[src/rtl/shift_pkg.sv]
// Shared definitions for the universal shift register: mode encodings and
// the width of the shift counter.
package shift_pkg;

   localparam logic [1:0] MODE_HOLD = 2'b00;
   localparam logic [1:0] MODE_SHL  = 2'b01;
   localparam logic [1:0] MODE_SHR  = 2'b10;
   localparam logic [1:0] MODE_LOAD = 2'b11;

   // Enough bits to count 0..width.
   function automatic int cw_of(input int width);
      return $clog2(width + 1);
   endfunction

endpackage

[src/rtl/univ_shift_reg.sv]
// Universal shift register: hold / shift-left / shift-right / parallel load,
// with a shift counter that pulses frame_done on every WIDTH-th shift.
module univ_shift_reg
   import shift_pkg::*;
#(
   parameter int               WIDTH   = 8,
   parameter logic [WIDTH-1:0] RST_VAL = '0,
   localparam int              CW      = cw_of(WIDTH)
) (
   input  logic             clk,
   input  logic             rst,
   input  logic             en,
   input  logic [1:0]       mode,
   input  logic             si_l,
   input  logic             si_r,
   input  logic [WIDTH-1:0] pdata_in,
   output logic [WIDTH-1:0] q,
   output logic             so_l,
   output logic             so_r,
   output logic [CW-1:0]    shift_cnt,
   output logic             frame_done
);

   localparam logic [CW-1:0] LAST_CNT = CW'(WIDTH - 1);

   logic [WIDTH-1:0] shl_val;
   logic [WIDTH-1:0] shr_val;

   // A single-bit register has no neighbours; serial input replaces it outright.
   generate
      if (WIDTH == 1) begin : g_w1
         assign shl_val = si_l;
         assign shr_val = si_r;
      end else begin : g_wn
         assign shl_val = {q[WIDTH-2:0], si_l};
         assign shr_val = {si_r, q[WIDTH-1:1]};
      end
   endgenerate

   assign so_l = q[WIDTH-1];
   assign so_r = q[0];

   always_ff @(posedge clk) begin
      if (rst) begin
         q <= RST_VAL;
      end else if (en) begin
         case (mode)
            MODE_SHL:  q <= shl_val;
            MODE_SHR:  q <= shr_val;
            MODE_LOAD: q <= pdata_in;
            default:   q <= q;
         endcase
      end
   end

   // Both shift directions count toward the same frame; LOAD restarts it.
   always_ff @(posedge clk) begin
      if (rst) begin
         shift_cnt  <= '0;
         frame_done <= 1'b0;
      end else if (!en) begin
         frame_done <= 1'b0;
      end else begin
         case (mode)
            MODE_SHL, MODE_SHR: begin
               if (shift_cnt == LAST_CNT) begin
                  shift_cnt  <= '0;
                  frame_done <= 1'b1;
               end else begin
                  shift_cnt  <= shift_cnt + CW'(1);
                  frame_done <= 1'b0;
               end
            end
            MODE_LOAD: begin
               shift_cnt  <= '0;
               frame_done <= 1'b0;
            end
            default: frame_done <= 1'b0;
         endcase
      end
   end

endmodule

[config.mk]
export PLATFORM = asap7
export DESIGN_NAME = univ_shift_reg
export DESIGN_NICKNAME = d
export VERILOG_FILES = /design/src/rtl/shift_pkg.sv /design/src/rtl/univ_shift_reg.sv
export SDC_FILE = /design/constraint.sdc
export NUM_CORES = 1
export LEC_CHECK = 0
export BUFFER_PORTS_ARGS = -buffer_cell BUFx2_ASAP7_75t_R
export CORE_ASPECT_RATIO = 0.75
export CORE_MARGIN = 2.5
export CORE_UTILIZATION = 50
export CORNER = BC
export DETAILED_ROUTE_END_ITERATION = 7
export HOLD_SLACK_MARGIN = 12.0
export PLACE_DENSITY = 0.87
export SLEW_MARGIN = 40
export SYNTH_ARGS = -nofsm -noshare
export SYNTH_HDL_FRONTEND = slang
export SYNTH_SLANG_ARGS = --single-unit
[constraint.sdc]
# times in ps, capacitances in fF
create_clock -name clk -period 220 [get_ports clk]
set_input_delay 11 -clock clk [delete_from_list [all_inputs] [get_ports clk]]
set_output_delay 11 -clock clk [all_outputs]
set_load 0.5 [all_outputs]
[asap7_excerpts/config.mk]
# From asap7/config.mk (excerpt)
# A value set with ?= is a default, which the design's own settings replace.
export DONT_USE_CELLS          = *x1p*_ASAP7* *xp*_ASAP7*
export DONT_USE_CELLS          += SDF* ICG*
export MIN_ROUTING_LAYER       ?= M2
export MIN_CLK_ROUTING_LAYER   ?= M4
export MAX_ROUTING_LAYER       ?= M7
[asap7_excerpts/tech.lef]
# From asap7/lef/asap7_tech_1x_201209.lef (excerpt)
LAYER M1
  TYPE ROUTING ;
  DIRECTION VERTICAL ;
  PITCH 0.036 ;
  WIDTH 0.018 ;
END M1
LAYER M2
  TYPE ROUTING ;
  DIRECTION HORIZONTAL ;
  WIDTH 0.018 ;
  PITCH 0.045 0.036 ;
END M2
LAYER M3
  TYPE ROUTING ;
  DIRECTION VERTICAL ;
  PITCH 0.036 ;
  WIDTH 0.018 ;
END M3
LAYER M4
  TYPE ROUTING ;
  DIRECTION HORIZONTAL ;
  PITCH 0.048 ;
  WIDTH 0.024 ;
END M4
LAYER M5
  TYPE ROUTING ;
  DIRECTION VERTICAL ;
  PITCH 0.048 ;
  WIDTH 0.024 ;
END M5
LAYER M6
  TYPE ROUTING ;
  DIRECTION HORIZONTAL ;
  PITCH 0.064 ;
  WIDTH 0.032 ;
END M6
LAYER M7
  TYPE ROUTING ;
  DIRECTION VERTICAL ;
  PITCH 0.064 ;
  WIDTH 0.032 ;
  TYPE ROUTING ;
  DIRECTION VERTICAL ;
END M7
# From asap7/lef/asap7sc7p5t_28_R_1x_220121a.lef (excerpt)
SITE asap7sc7p5t
  CLASS CORE ;
  SIZE 0.054 BY 0.270 ;
END asap7sc7p5t
[asap7_excerpts/setRC.tcl]
# From asap7/setRC.tcl (excerpt)
# kohm/um and fF/um, for estimates until the routed wires are extracted.
set_layer_rc -layer M2 -resistance 4.62311E-02 -capacitance 1.84542E-01
set_layer_rc -layer M3 -resistance 3.63251E-02 -capacitance 1.53955E-01
set_layer_rc -layer M4 -resistance 2.03083E-02 -capacitance 1.89434E-01
set_layer_rc -layer M5 -resistance 1.93005E-02 -capacitance 1.71593E-01
set_layer_rc -layer M6 -resistance 1.18619E-02 -capacitance 1.76146E-01
set_layer_rc -layer M7 -resistance 1.25311E-02 -capacitance 1.47030E-01
set_wire_rc -signal -resistance 3.23151E-02 -capacitance 1.73323E-01
set_wire_rc -clock -resistance 5.13971E-02 -capacitance 1.44549E-01
[asap7_excerpts/cells.lib]
/* Excerpt of the cell library that the flow read, with its values unchanged. It holds, for a
   selection of cell families, the type with the most total area after synthesis of run 1. Some
   cells of the worst setup path after synthesis of run 1 are included. Some of that path's arcs
   have their delay table, with only the index points near the path's slews and loads. Of an arc's
   conditions, only those that set its delay on the path are kept. Further tables are examples, with
   their first few index points only. Units and nominal conditions, the same in each file, are given
   once. Other cells, attributes and tables are omitted. */
/* asap7/lib/NLDM/asap7sc7p5t_AO_RVT_FF_nldm_211120.lib.gz */
library (asap7sc7p5t_AO_RVT_FF_nldm_211120) {
  delay_model : table_lookup;
  capacitive_load_unit (1,ff);
  leakage_power_unit : "1pW";
  time_unit : "1ps";
  voltage_unit : "1V";
  input_threshold_pct_fall : 50;
  input_threshold_pct_rise : 50;
  nom_temperature : 0;
  nom_voltage : 0.77;
  output_threshold_pct_fall : 50;
  output_threshold_pct_rise : 50;
  slew_lower_threshold_pct_fall : 10;
  slew_lower_threshold_pct_rise : 10;
  slew_upper_threshold_pct_fall : 90;
  slew_upper_threshold_pct_rise : 90;
  operating_conditions (PVT_0P77V_0C) {
    process : 1;
    temperature : 0;
    voltage : 0.77;
  }
  cell (AOI211x1_ASAP7_75t_R) {
    area : 0.17496;
    leakage_power () {
      value : 49.4074;
    }
    pin (Y) {
      direction : output;
      function : "(!A1 * !B * !C) + (!A2 * !B * !C)";
    }
    pin (A1) {
      direction : input;
      capacitance : 0.91577;
    }
    pin (A2) {
      direction : input;
      capacitance : 0.997;
    }
    pin (B) {
      direction : input;
      capacitance : 0.975073;
    }
    pin (C) {
      direction : input;
      capacitance : 1.05968;
    }
  }
}
/* asap7/lib/NLDM/asap7sc7p5t_INVBUF_RVT_FF_nldm_220122.lib.gz */
library (asap7sc7p5t_INVBUF_RVT_FF_nldm_211120) {
  lu_table_template (delay_template_7x7_x1) {
    variable_1 : input_net_transition;
    variable_2 : total_output_net_capacitance;
  }
  cell (INVx1_ASAP7_75t_R) {
    area : 0.04374;
    leakage_power () {
      value : 32.6162;
    }
    pin (Y) {
      direction : output;
      function : "!A";
      timing () {
        related_pin : "A";
        timing_sense : negative_unate;
        timing_type : combinational;
        cell_fall (delay_template_7x7_x1) {
          index_1 ("10, 20, 40");
          index_2 ("1.44, 2.88");
          values ( \
            "7.93671, 11.3697", \
            "10.1602, 14.3589", \
            "13.0167, 18.6943" \
          );
        }
      }
    }
    pin (A) {
      direction : input;
      capacitance : 0.683716;
    }
  }
}
/* asap7/lib/NLDM/asap7sc7p5t_OA_RVT_FF_nldm_211120.lib.gz */
library (asap7sc7p5t_OA_RVT_FF_nldm_211120) {
  lu_table_template (delay_template_7x7_x1) {
    variable_1 : input_net_transition;
    variable_2 : total_output_net_capacitance;
  }
  cell (OA211x2_ASAP7_75t_R) {
    area : 0.11664;
    pin (Y) {
      direction : output;
      function : "(A1 * B * C) + (A2 * B * C)";
      timing () {
        related_pin : "A2";
        timing_sense : positive_unate;
        timing_type : combinational;
        cell_fall (delay_template_7x7_x1) {
          index_1 ("5, 10");
          index_2 ("1.44, 2.88");
          values ( \
            "22.2619, 25.0591", \
            "23.5575, 26.3436" \
          );
        }
      }
      timing () {
        related_pin : "C";
        timing_sense : positive_unate;
        timing_type : combinational;
        when : "(A1 * A2 * B)";
        cell_fall (delay_template_7x7_x1) {
          index_1 ("10, 20, 40");
          index_2 ("1.44, 2.88");
          values ( \
            "28.6706, 31.5883", \
            "31.9513, 34.8739", \
            "39.046, 41.9706" \
          );
        }
      }
    }
    pin (A1) {
      direction : input;
      capacitance : 0.541166;
    }
    pin (A2) {
      direction : input;
      capacitance : 0.570419;
    }
    pin (B) {
      direction : input;
      capacitance : 0.437017;
    }
    pin (C) {
      direction : input;
      capacitance : 0.447261;
    }
  }
}
/* asap7/lib/NLDM/asap7sc7p5t_SIMPLE_RVT_FF_nldm_211120.lib.gz */
library (asap7sc7p5t_SIMPLE_RVT_FF_nldm_250407) {
  cell (NAND2x1_ASAP7_75t_R) {
    area : 0.08748;
    cell_leakage_power : 73.0228;
    leakage_power () {
      value : 73.0228;
    }
    pin (Y) {
      direction : output;
      function : "(!A) + (!B)";
    }
    pin (A) {
      direction : input;
      capacitance : 1.07898;
    }
    pin (B) {
      direction : input;
      capacitance : 1.08055;
    }
  }
  cell (OR2x2_ASAP7_75t_R) {
    area : 0.08748;
    cell_leakage_power : 106.799;
    leakage_power () {
      value : 106.799;
    }
    pin (Y) {
      direction : output;
      function : "(A) + (B)";
    }
    pin (A) {
      direction : input;
      capacitance : 0.574119;
    }
    pin (B) {
      direction : input;
      capacitance : 0.572042;
    }
  }
}
/* asap7/lib/NLDM/asap7sc7p5t_SEQ_RVT_FF_nldm_220123.lib */
library (asap7sc7p5t_SEQ_RVT_FF_nldm_220123) {
  lu_table_template (delay_template_7x7) {
    variable_1 : input_net_transition;
    variable_2 : total_output_net_capacitance;
  }
  power_lut_template (passive_power_template_7x1) {
    variable_1 : input_transition_time;
  }
  cell (DFFHQNx1_ASAP7_75t_R) {
    area : 0.2916;
    leakage_power () {
      value : 150.698;
    }
    pin (QN) {
      direction : output;
      function : "IQN";
      timing () {
        related_pin : "CLK";
        timing_sense : non_unate;
        timing_type : rising_edge;
        cell_rise (delay_template_7x7) {
          index_1 ("5, 10");
          index_2 ("0.72, 1.44, 2.88");
          values ( \
            "33.7549, 37.0862, 42.5329", \
            "35.3278, 38.6193, 44.0722" \
          );
        }
      }
    }
    pin (CLK) {
      direction : input;
      capacitance : 0.52201;
      internal_power () {
        when : "(!D * !QN)";
        fall_power (passive_power_template_7x1) {
          index_1 ("5, 10, 20");
          values ( \
            "0.729938, 0.724046, 0.718802" \
          );
        }
      }
    }
    pin (D) {
      direction : input;
      capacitance : 0.62135;
    }
    ff (IQN,IQNN) {
      clocked_on : "CLK";
      next_state : "!D";
    }
  }
}
# ---- Cells and area after synthesis of run 1, for the excerpt's cell types
# cell n total_area_um2
set synth_cell_usage {}
lappend synth_cell_usage {DFFHQNx1 13 3.791}
lappend synth_cell_usage {AOI211x1 10 1.750}
lappend synth_cell_usage {NAND2x1 9 0.787}
lappend synth_cell_usage {INVx1 17 0.744}
lappend synth_cell_usage {OR2x2 8 0.700}
lappend synth_cell_usage {OA211x2 3 0.350}
lappend synth_cell_usage {{other types (10)} 28 2.785}
lappend synth_cell_usage {total 88 10.906}

# ---- Worst setup path after synthesis of run 1, arc by arc
# No wires, ideal clock.
dict set report synth_path_start {
  kind {flip-flop to flip-flop}
  launch_clock_arrival_ps 0.0
}
# cell arc edges input_slew_ps output_load_fF arc_delay_ps t_out_ps
set synth_arcs {}
lappend synth_arcs {DFFHQNx1 CLK->QN rise->rise 0.0 1.90 37.3 37.3}
lappend synth_arcs {INVx1 A->Y rise->fall 20.1 2.55 13.4 50.7}
lappend synth_arcs {OA211x2 C->Y fall->fall 16.8 0.57 29.1 79.9}
lappend synth_arcs {OA211x2 A2->Y fall->fall 9.1 0.62 21.7 101.6}
dict set report synth_path_end {
  t_arrival_ps 101.6
  required_ps 209.9
  setup_slack_ps 108.3
}

==> key figures, run 1 <==
Worst setup path
  • Crit path top cell by count: OR3x1
  • Worst path arrival time: between 150 and 200 ps
  • Reg2reg setup slack: slightly above 90 ps
  • Data required time of the critical path: 246 ps
  • CP Launch Type: flop
  • Reg-to-Reg Start: shift_cnt[2]$_SDFFE_PP0P_
  • Slowest-stage cell, CP: DFFHQNx1
  • Worst setup path start: shift_cnt[2]$_SDFFE_PP0P_
  • Critical path class: flop to flop
  • Crit-path cells: OR3x1 > OR3x1 > AOI211x1 > BUFx2
  • CP endpoint kind: flop
  • Worst R2R Path Depth: 4
  • CP max FO: 3
  • Worst R2R End: frame_done$_SDFF_PP0_
  • Critical Path Sink: frame_done$_SDFF_PP0_
  • Crit-path max cell delay: 46 ps

Outcome
  • Status: complete, no violations

GRT
  • Gr ovfl total: 0
  • First-pass GRT wire length: between 400 and 500 um
  • M3 GRT Util: around 6%
  • All-layer global routing usage: 3.524%
  • Number of global-route vias before repair: between 800 and 900
  • Gr busiest metal: M2
  • Largest net degree at the start of global routing: 23
  • M2 track demand over resource: slightly above 6%
  • M4 usage: 3.339%

Worst hold path
  • Hold WC Path Type: primary input to flop

Clock tree
  • Reg clk slew, reported paths: roughly 17 ps
  • CTS-repair resized insts: 0
  • CTS H-Tree Depth: 1
  • Skew-Pair Late Insertion Delay: roughly 32 ps
  • CTS sink cnt: 13
  • Num CTS Buffers: 3
  • Clock Root Buffer: BUFx2
  • Number of hold buffers added after CTS: 17
  • Setup Fix Bufs, Post-CTS: 0
  • Clock tree from TritonCTS: built
  • Longest Clk Path Bufs: 2

Logic synthesis
  • Adder-Cell Fraction of Synth Area: 0%
  • Register area share after synthesis: a little over a third
  • Post-Syn Area: between 10 and 15 um2
  • Cells after Synth: 88
  • Syn nets: ~100
  • XOR/XNOR share of the synthesized area: 0%
  • Largest family of logic cells by synthesized area: compound AO/OA/AOI/OAI gates
  • YS warnings: 1
  • Synth Register Bits: 13
  • Syn avg cell area: 0.1239 um2
  • Synth unique cells: 16
  • Compound-cell area share of the yosys netlist: between 30% and 40%
  • Simple-Gate Fraction of Synth Area: 19.25%

Pwr
  • PD cells: approximately 14000 mW/mm2
  • Max VDD drop: around 5.4 mV
  • Lkg Pwr: 7.933 nW

Layout
  • Layout area overhead: 33.96%
  • Fraction of layout cells with a size suffix above 1: between 40% and 50%
  • Net count, final: roughly 150
  • Ant. Diodes: 0
  • Fillers: 89

Route
  • Post-DR wirelength/cell: 1.671 um
  • Via density: 5.728
  • Iteration-0 DRC Markers: 22
  • Residual DRC: 0
  • Antenna-violating nets left: 0
  • Drt first pass iters: 3
  • Total wire length: roughly 260 um
  • Routed vias: 905

Timing
  • Worst setup margin: between 90 and 100 ps
  • Worst slew pin tran: approximately 74 ps
  • Setup-failing EPs final: 0
  • Final hold vios: 0
  • Fin crit share: ~58%
  • Max transition margin: 76.88%
  • Unrepaired setup endpoints after global routing: no
  • Max Freq: 7896 MHz
  • Max-slew violations: 0
  • Clock Skew: ~2.2 ps
  • Fin crit period: roughly 130 ps
  • Final TNS setup: 0 ps

Place
  • Setup WS pre-CTS: around 74 ps
  • Port Buffer Count: 29
  • DPL Wire Length: 199.3 um
  • Routability congestion estimate: around 0.46

Floorplan
  • Chip width: between 10 and 15 um
  • Initial core utilization: between 50% and 60%
  • Chip height: between 9 and 10 um
  • Floorplan row count: 14
  • Core area: between 20 and 25 um2
  • IO Pins: 30
  • Die Area: ~94 um2

Run
  • Max-cap viol count: 0
==> final cells by class <==
| type | instances | area (um2) | area share (%) |
|---|---|---|---|
| Multi-Input combinational cell | 50 | 5.613 | 38.42 |
| Sequential cell | 13 | 3.791 | 25.95 |
| Timing Repair Buffer | 46 | 3.353 | 22.95 |
| Tap cell | 28 | 0.8165 | 5.589 |
| Inverter | 17 | 0.7436 | 5.090 |
| Clock buffer | 4 | 0.2916 | 1.996 |
==> critical path, delay by kind of cell (launching register included) <==
| family | cells | cell delay, ps |
|---|---|---|
| compound gates | 1 | 10 |
| buf+inv | 1 | 16 |
| flops | 1 | 46 |
| simple gates | 2 | 49 |
==> state kept, by name, summed over array words and instances, names as in the netlist <==
signal	count
q	8
shift_cnt	4
frame_done	1
==> power breakdown <==
group,internal (mW),switching (mW),total (mW)
logic,0.0270,0.0228,0.0498
registers,0.0955,0.00551,0.101
clock network,0.0242,0.0308,0.0550
total,0.147,0.0591,0.206
==> synthesized netlist by cell type <==
cell	n	share of area [%]
BUFx6f	2	2.7
OR2x2	8	6.4
AO21x1	3	2.4
BUFx2	4	2.7
OA211x2	3	3.2
AO32x1	7	7.5
OAI21x1	2	2.1
AND3x1	3	2.4
AOI211x1	10	16
OA21x2	1	0.94
NAND2x1	9	7.2
DFFHQNx1	13	35
AND2x2	2	1.6
INVx1	17	6.8
OR3x1	2	1.6
BUFx3	2	1.6
==> placed cells by master, fill, tap and decap left out <==
| cell type | Yosys | final |
|---|---|---|
| AND2x2 | 2 | 2 |
| OAI21x1 | 2 | 2 |
| OA211x2 | 3 | 3 |
| INVx1 | 17 | 17 |
| AND3x1 | 3 | 3 |
| OR3x1 | 2 | 2 |
| DFFHQNx1 | 13 | 13 |
| AOI211x1 | 10 | 10 |
| OR2x2 | 8 | 8 |
| OA21x2 | 1 | 1 |
| AO21x1 | 3 | 3 |
| BUFx2 | 4 | 50 |
| NAND2x1 | 9 | 9 |
| AO32x1 | 7 | 7 |
==> worst min-delay path by stage <==
stage          slack, ps  cells past startpoint  start                end
4_1_cts               12                      4    rst  q[0]$_SDFFE_PP0P_
3_5_place_dp          30                      3   si_l  q[0]$_SDFFE_PP0P_
3_3_place_gp          30                      3   si_l  q[0]$_SDFFE_PP0P_
2_1_floorplan         17                      2   si_l  q[0]$_SDFFE_PP0P_
5_1_grt               13                      4    rst  q[0]$_SDFFE_PP0P_
6_report              13                      4    rst  q[0]$_SDFFE_PP0P_
==> metal layers <==
| layer | routed length [um] | vias up | share of wire (%) |
|---|---|---|---|
| M3 | 107 | 47 | 41 |
| M7 | 0 | - | 0 |
| M1 | - | 380 | - |
| M6 | 0 | 0 | 0 |
| M4 | 39 | 20 | 15 |
| M2 | 89 | 458 | 34 |
| M5 | 28 | 0 | 11 |
==> kinds of logic after synthesis <==
logic type | Yosys count
compound gates | 26
flops | 13
simple gates | 24
buf+inv | 25
==> stage by stage <==
step	power [mW]	hold slack (ps)	util, %	area (um2)	instances
after global placement	0.1469	29.52	64.72	13.08	137
after detailed placement	0.1475	30.14	64.72	13.08	137
final	0.2058	13.43	72.29	14.61	158
after floorplan	0.1350	16.97	-	10.91	88
after global routing	0.2128	13.16	72.29	14.61	158
after CTS	0.2064	12.44	72.29	14.61	158
Power figures use the tool's default switching activity.
==> run 2: changes to the inputs <==
--- a/config.mk
+++ b/config.mk
@@ -8,11 +8,11 @@
 export BUFFER_PORTS_ARGS = -buffer_cell BUFx2_ASAP7_75t_R
 export CORE_ASPECT_RATIO = 0.75
 export CORE_MARGIN = 2.5
-export CORE_UTILIZATION = 50
+export CORE_UTILIZATION = 49
 export CORNER = BC
 export DETAILED_ROUTE_END_ITERATION = 7
 export HOLD_SLACK_MARGIN = 12.0
-export PLACE_DENSITY = 0.87
+export PLACE_DENSITY = 0.86
 export SLEW_MARGIN = 40
 export SYNTH_ARGS = -nofsm -noshare
 export SYNTH_HDL_FRONTEND = slang
==> constraint.sdc (replaced) <==
# times in ps, capacitances in fF
create_clock -name clk -period 130 [get_ports clk]
set_input_delay 6.5 -clock clk [delete_from_list [all_inputs] [get_ports clk]]
set_output_delay 6.5 -clock clk [all_outputs]
set_load 0.5 [all_outputs]
==> run 2 against run 1 <==
Clock skew fell by 0.24 ps. Setup slack got worse by 84 ps. Critical path depth did not move. Worst hold slack improved by 0.77 ps. First-iteration DRC count fell by 14%. Routed wire length rose by 9.8%. Non-clock buffer count rose by 3. Clock power rose by 65%. Final cell count rose by 1.9%. Sequential power rose by 69%. Combinational power rose by 78%. Maximum frequency rose by 4.9%. Critical endpoint is now q[0]$_SDFFE_PP0P_. Largest power group unchanged.
==> key figures, run 2 (synthesized netlist as in run 1, its figures left out) <==
Floorplan
  • Die Area: about 95 um2
  • Chip width: 10.45 um
  • Floorplan row count: 14
  • Core area: slightly above 20 um2
  • IO Pins: 30
  • Initial core utilization: between 50% and 60%
  • Chip height: 9.085 um

Timing
  • Worst setup margin: 9.277 ps
  • Fin crit period: 120.7 ps
  • Final TNS setup: 0 ps
  • Max-slew violations: 0
  • Final hold vios: 0
  • Setup-failing EPs final: 0
  • Max Freq: between 8000 and 9000 MHz
  • Clock Skew: 1.981 ps
  • Unrepaired setup endpoints after global routing: no
  • Max transition margin: a little under 80%
  • Fin crit share: a little over 90%
  • Worst slew pin tran: ~73 ps

Route
  • Wl on M2: about 94 um
  • Antenna-violating nets left: 0
  • Total wire length: around 290 um
  • Iteration-0 DRC Markers: 19
  • Residual DRC: 0
  • M4 WL: around 42 um
  • Drt first pass iters: 4
  • Post-DR wirelength/cell: between 1.5 and 2 um
  • Via density: 5.826
  • Routed vias: between 900 and 1k
  • M3 Routed Length: between 100 and 150 um

Pwr
  • Max VDD drop: approximately 14 mV
  • Lkg Pwr: around 8.1 nW
  • PD cells: 23590 mW/mm2

GRT
  • All-layer global routing usage: roughly 3.8%
  • Gr ovfl total: 0
  • First-pass GRT wire length: 457 um
  • Largest net degree at the start of global routing: 15
  • Number of global-route vias before repair: between 900 and 1k

Layout
  • Largest regs: q: 8 flops, shift_cnt: 4 flops, frame_done: 1 flops
  • Fillers: 95
  • Net count, final: ~150
  • Max reg flops: 8
  • Ant. Diodes: 0
  • Final std cell area, no fill: 14.86 um2
  • Commonest cells after routing, fill and taps aside: BUFx2 (51), INVx1 (17), DFFHQNx1 (13)
  • Fin cells: 161
  • Commonest non-fill, non-tap cell in the layout: BUFx2
  • Fraction of layout cells with a size suffix above 1: 50.38%
  • Layout area overhead: 36.23%
  • Biggest register: q

Clock tree
  • CTS H-Tree Depth: 1
  • CTS-repair resized insts: 0
  • Reg clk slew, reported paths: about 18 ps
  • Num CTS Buffers: 3
  • Clock tree from TritonCTS: built
  • Longest Clk Path Bufs: 2
  • Clock Root Buffer: BUFx2
  • Setup Fix Bufs, Post-CTS: 0
  • Number of hold buffers added after CTS: 18
  • CTS sink cnt: 13
  • Skew-Pair Late Insertion Delay: approximately 30 ps

Worst setup path
  • CP endpoint kind: flop
  • CP Launch Type: flop
  • Critical path class: flop to flop
  • Data required time of the critical path: 155 ps
  • Crit-path max cell delay: 47 ps
  • Crit-path cells: OR2x2 > AO32x1 > AOI211x1 > BUFx2
  • CP max FO: 4
  • Worst path arrival time: 146 ps
  • Slowest-stage cell, CP: DFFHQNx1

Outcome
  • Status: complete, no violations

Worst hold path
  • Hold WC Path Type: primary input to flop

Place
  • Routability congestion estimate: around 0.48
  • Placed cell count: roughly 140
  • Setup WS pre-CTS: about 11 ps
  • DPL Wire Length: ~220 um
  • Port Buffer Count: 29
  • Area after DPL: approximately 13 um2

Run
  • Max-cap viol count: 0
==> run 2: changes by cell type in the layout (fill, tap and decap cells not counted) <==
cell / previous run / this run
BUFx2: 50 / 51
BUFx3: 0 / 2
==> run 2: per-layer routing <==
| layer | vias to the layer above | track usage, % | part of all wire [%] |
|---|---|---|---|
| M6 | 0 | 0 | 0 |
| M3 | 67 | 7.597 | 47 |
| M2 | 466 | 6.719 | 32 |
| M7 | - | 0 | 0 |
| M4 | 19 | 3.189 | 14 |
| M1 | 386 | - | - |
| M5 | 0 | 1.113 | 5.9 |
==> run 2: worst max-delay path: cells and delay by family (launching register included) <==
kind | cells | cell delay (ps)
AND/OR/NAND/NOR | 1 | 20
buffers and inverters | 1 | 15
AO/OA/AOI/OAI | 2 | 33
flip-flops | 1 | 47
==> run 2: layout make-up <==
type | count | area (um2) | share of cell area [%]
multi-input cells | 50 | 5.613 | 37.78
clock buffers | 4 | 0.2916 | 1.963
repair buffers | 49 | 3.601 | 24.24
flip-flops and latches | 13 | 3.791 | 25.52
inverters | 17 | 0.7436 | 5.005
well taps | 28 | 0.8165 | 5.496
==> run 2: worst paths after layout <==
| check | start | to | slack [ps] | cells after the start |
|---|---|---|---|---|
| max | q[1]$_SDFFE_PP0P_ | q[0]$_SDFFE_PP0P_ | 9 | 4 |
| min | mode[0] | frame_done$_SDFF_PP0_ | 14 | 3 |
| max reg2reg | q[1]$_SDFFE_PP0P_ | q[0]$_SDFFE_PP0P_ | 9 | 4 |
| min reg2reg | shift_cnt[3]$_SDFFE_PP0P_ | shift_cnt[3]$_SDFFE_PP0P_ | 43 | 2 |
==> run 2: report_power, final <==
group	switching [mW]	internal (mW)
logic	0.0405	0.0481
registers	0.00949	0.162
clock network	0.0498	0.0409
==> run 2: through the flow <==
stage	power, mW	hold WS, ps	util [%]
floorplan	0.2285	12.47	-
global placement	0.2504	24.81	64.93
detailed placement	0.2518	26.05	64.93
CTS	0.3502	13.23	72.79
global route	0.3609	13.74	72.79
finish	0.3505	14.20	72.79
==> run 3: changes to the inputs <==
--- a/config.mk
+++ b/config.mk
@@ -5,6 +5,7 @@
 export SDC_FILE = /design/constraint.sdc
 export NUM_CORES = 1
 export LEC_CHECK = 0
+export ABC_CLOCK_PERIOD_IN_PS = 130
 export BUFFER_PORTS_ARGS = -buffer_cell BUFx2_ASAP7_75t_R
 export CORE_ASPECT_RATIO = 0.75
 export CORE_MARGIN = 2.5
@@ -12,8 +13,9 @@
 export CORNER = BC
 export DETAILED_ROUTE_END_ITERATION = 7
 export HOLD_SLACK_MARGIN = 12.0
-export PLACE_DENSITY = 0.86
+export PLACE_DENSITY = 0.88
 export SLEW_MARGIN = 40
 export SYNTH_ARGS = -nofsm -noshare
 export SYNTH_HDL_FRONTEND = slang
 export SYNTH_SLANG_ARGS = --single-unit
+export TNS_END_PERCENT = 20
==> run 3 against run 2 <==
Register-to-register slack got worse by 2 ps. Final area rose by 0.88%. Sequential power barely moved. Utilization rose by 0.64 points. Power fell by 0.30%. Critical endpoint is now frame_done$_SDFF_PP0_. Largest cell class unchanged.
==> key figures, run 3 (synthesized netlist as in run 1, its figures left out) <==
Place
  • Port Buffer Count: 29
  • Routability congestion estimate: roughly 0.47
  • Setup WS pre-CTS: between 10 and 15 ps
  • DPL Wire Length: about 200 um

Timing
  • Worst slew pin tran: approximately 73 ps
  • Max transition margin: just under 80%
  • Fin crit share: 94.77%
  • Final hold vios: 0
  • Setup-failing EPs final: 0
  • Fin crit period: about 120 ps
  • Unrepaired setup endpoints after global routing: no
  • Clock Skew: roughly 1.9 ps
  • Max-slew violations: 0
  • Max Freq: 8117 MHz
  • Worst setup margin: roughly 6.8 ps
  • Final TNS setup: 0 ps

Route
  • Routed vias: between 900 and 1k
  • Total wire length: about 270 um
  • Residual DRC: 0
  • Iteration-0 DRC Markers: 17
  • Via density: 5.710
  • Drt first pass iters: 2
  • Antenna-violating nets left: 0
  • Post-DR wirelength/cell: around 1.7 um

Floorplan
  • Die Area: ~95 um2
  • Floorplan row count: 14
  • Chip width: 10.45 um
  • Initial core utilization: between 50 and 60%
  • Core area: a little over 20 um2
  • Chip height: approximately 9.1 um
  • IO Pins: 30

Worst setup path
  • CP max FO: 3
  • Reg-to-Reg Start: shift_cnt[1]$_SDFFE_PP0P_
  • CP endpoint kind: flop
  • Critical path class: flop to flop
  • CP Launch Type: flop
  • Worst setup path start: shift_cnt[1]$_SDFFE_PP0P_
  • Data required time of the critical path: ~150 ps
  • Worst path arrival time: between 100 and 150 ps

Layout
  • Largest regs: q: 8 flops, shift_cnt: 4 flops, frame_done: 1 flops
  • Biggest register: q
  • Fraction of layout cells with a size suffix above 1: between 50 and 60%
  • Ant. Diodes: 0
  • Commonest cells after routing, fill and taps aside: BUFx2 (52), INVx1 (17), DFFHQNx1 (13)
  • Layout area overhead: 37.43%
  • Net count, final: 150
  • Commonest non-fill, non-tap cell in the layout: BUFx2
  • Max reg flops: 8

Outcome
  • Status: complete, no violations

Clock tree
  • Longest Clk Path Bufs: 2
  • CTS sink cnt: 13
  • CTS H-Tree Depth: 1
  • Reg clk slew, reported paths: roughly 18 ps
  • Clock tree from TritonCTS: built
  • Num CTS Buffers: 3
  • Setup Fix Bufs, Post-CTS: 0
  • Skew-Pair Late Insertion Delay: 30 ps
  • Clock Root Buffer: BUFx2

Pwr
  • Lkg Pwr: ~8.3 nW
  • Max VDD drop: 8.835 mV
  • PD cells: between 20000 and 25000 mW/mm2
  • Total chip power: approximately 350 uW

Worst hold path
  • Worst hold path startpoint: mode[0]
  • Hold WC Path Type: primary input to flop

GRT
  • Number of global-route vias before repair: about 900
  • First-pass GRT wire length: approximately 430 um
  • Gr ovfl total: 0
  • All-layer global routing usage: approximately 3.5%
  • Largest net degree at the start of global routing: 20

Run
  • Max-cap viol count: 0
## run 3: changes by cell type in the layout (fill, tap and decap cells not counted), sizes merged
cell / before / now
BUF: 53 / 54
## run 3: final cells by class
class,count,area [um2]
Sequential cell,13,3.791
Tap cell,28,0.8165
Fill cell,90,5.424
Clock buffer,4,0.2916
Multi-Input combinational cell,50,5.613
Inverter,17,0.7436
Timing Repair Buffer,50,3.732
## run 3: through the flow
stage / area, um2 / hold slack (ps) / utilization, % / cells
after global routing: 14.99 / 13.56 / 73.43 / 162
after detailed placement: 13.31 / 25.16 / 65.21 / 139
after CTS: 14.99 / 12.68 / 73.43 / 162
final: 14.99 / 12.96 / 73.43 / 162
after floorplan: 10.91 / 12.47 / - / 88
after global placement: 13.31 / 25.16 / 65.21 / 139
## run 3: worst max-delay path, cell delays in order, from the launching register on
cell,delay (ps)
DFFHQNx1,42
OR3x1,25
OR3x1,23
AOI211x1,11
BUFx2,16
## run 3: timing repair
action,in CTS,in global routing
resized for setup,0,0
endpoints found under the hold margin,12,0
hold buffers,19,0
## run 3: power breakdown
| part | switching (mW) | internal, mW |
|---|---|---|
| clock network | 0.0499 | 0.0409 |
| registers | 0.00899 | 0.162 |
| logic | 0.0399 | 0.0480 |
| total | 0.0988 | 0.251 |
## run 3: worst paths after layout
check             slack [ps]  cells past startpoint                        end
setup / recovery           7                      4      frame_done$_SDFF_PP0_
hold / removal            13                      4          q[4]$_SDFFE_PP0P_
setup reg to reg           7                      4      frame_done$_SDFF_PP0_
hold reg to reg           44                      2  shift_cnt[3]$_SDFFE_PP0P_
## run 3: routing by layer
metal  wire (um)  share of wire [%]  global-route usage, %
M7             0                  0                      0
M2            93                 34                  6.808
M4            41                 15                  2.937
M5            20                7.3                  1.558
M3           117                 43                  6.158
M6             0                  0                      0
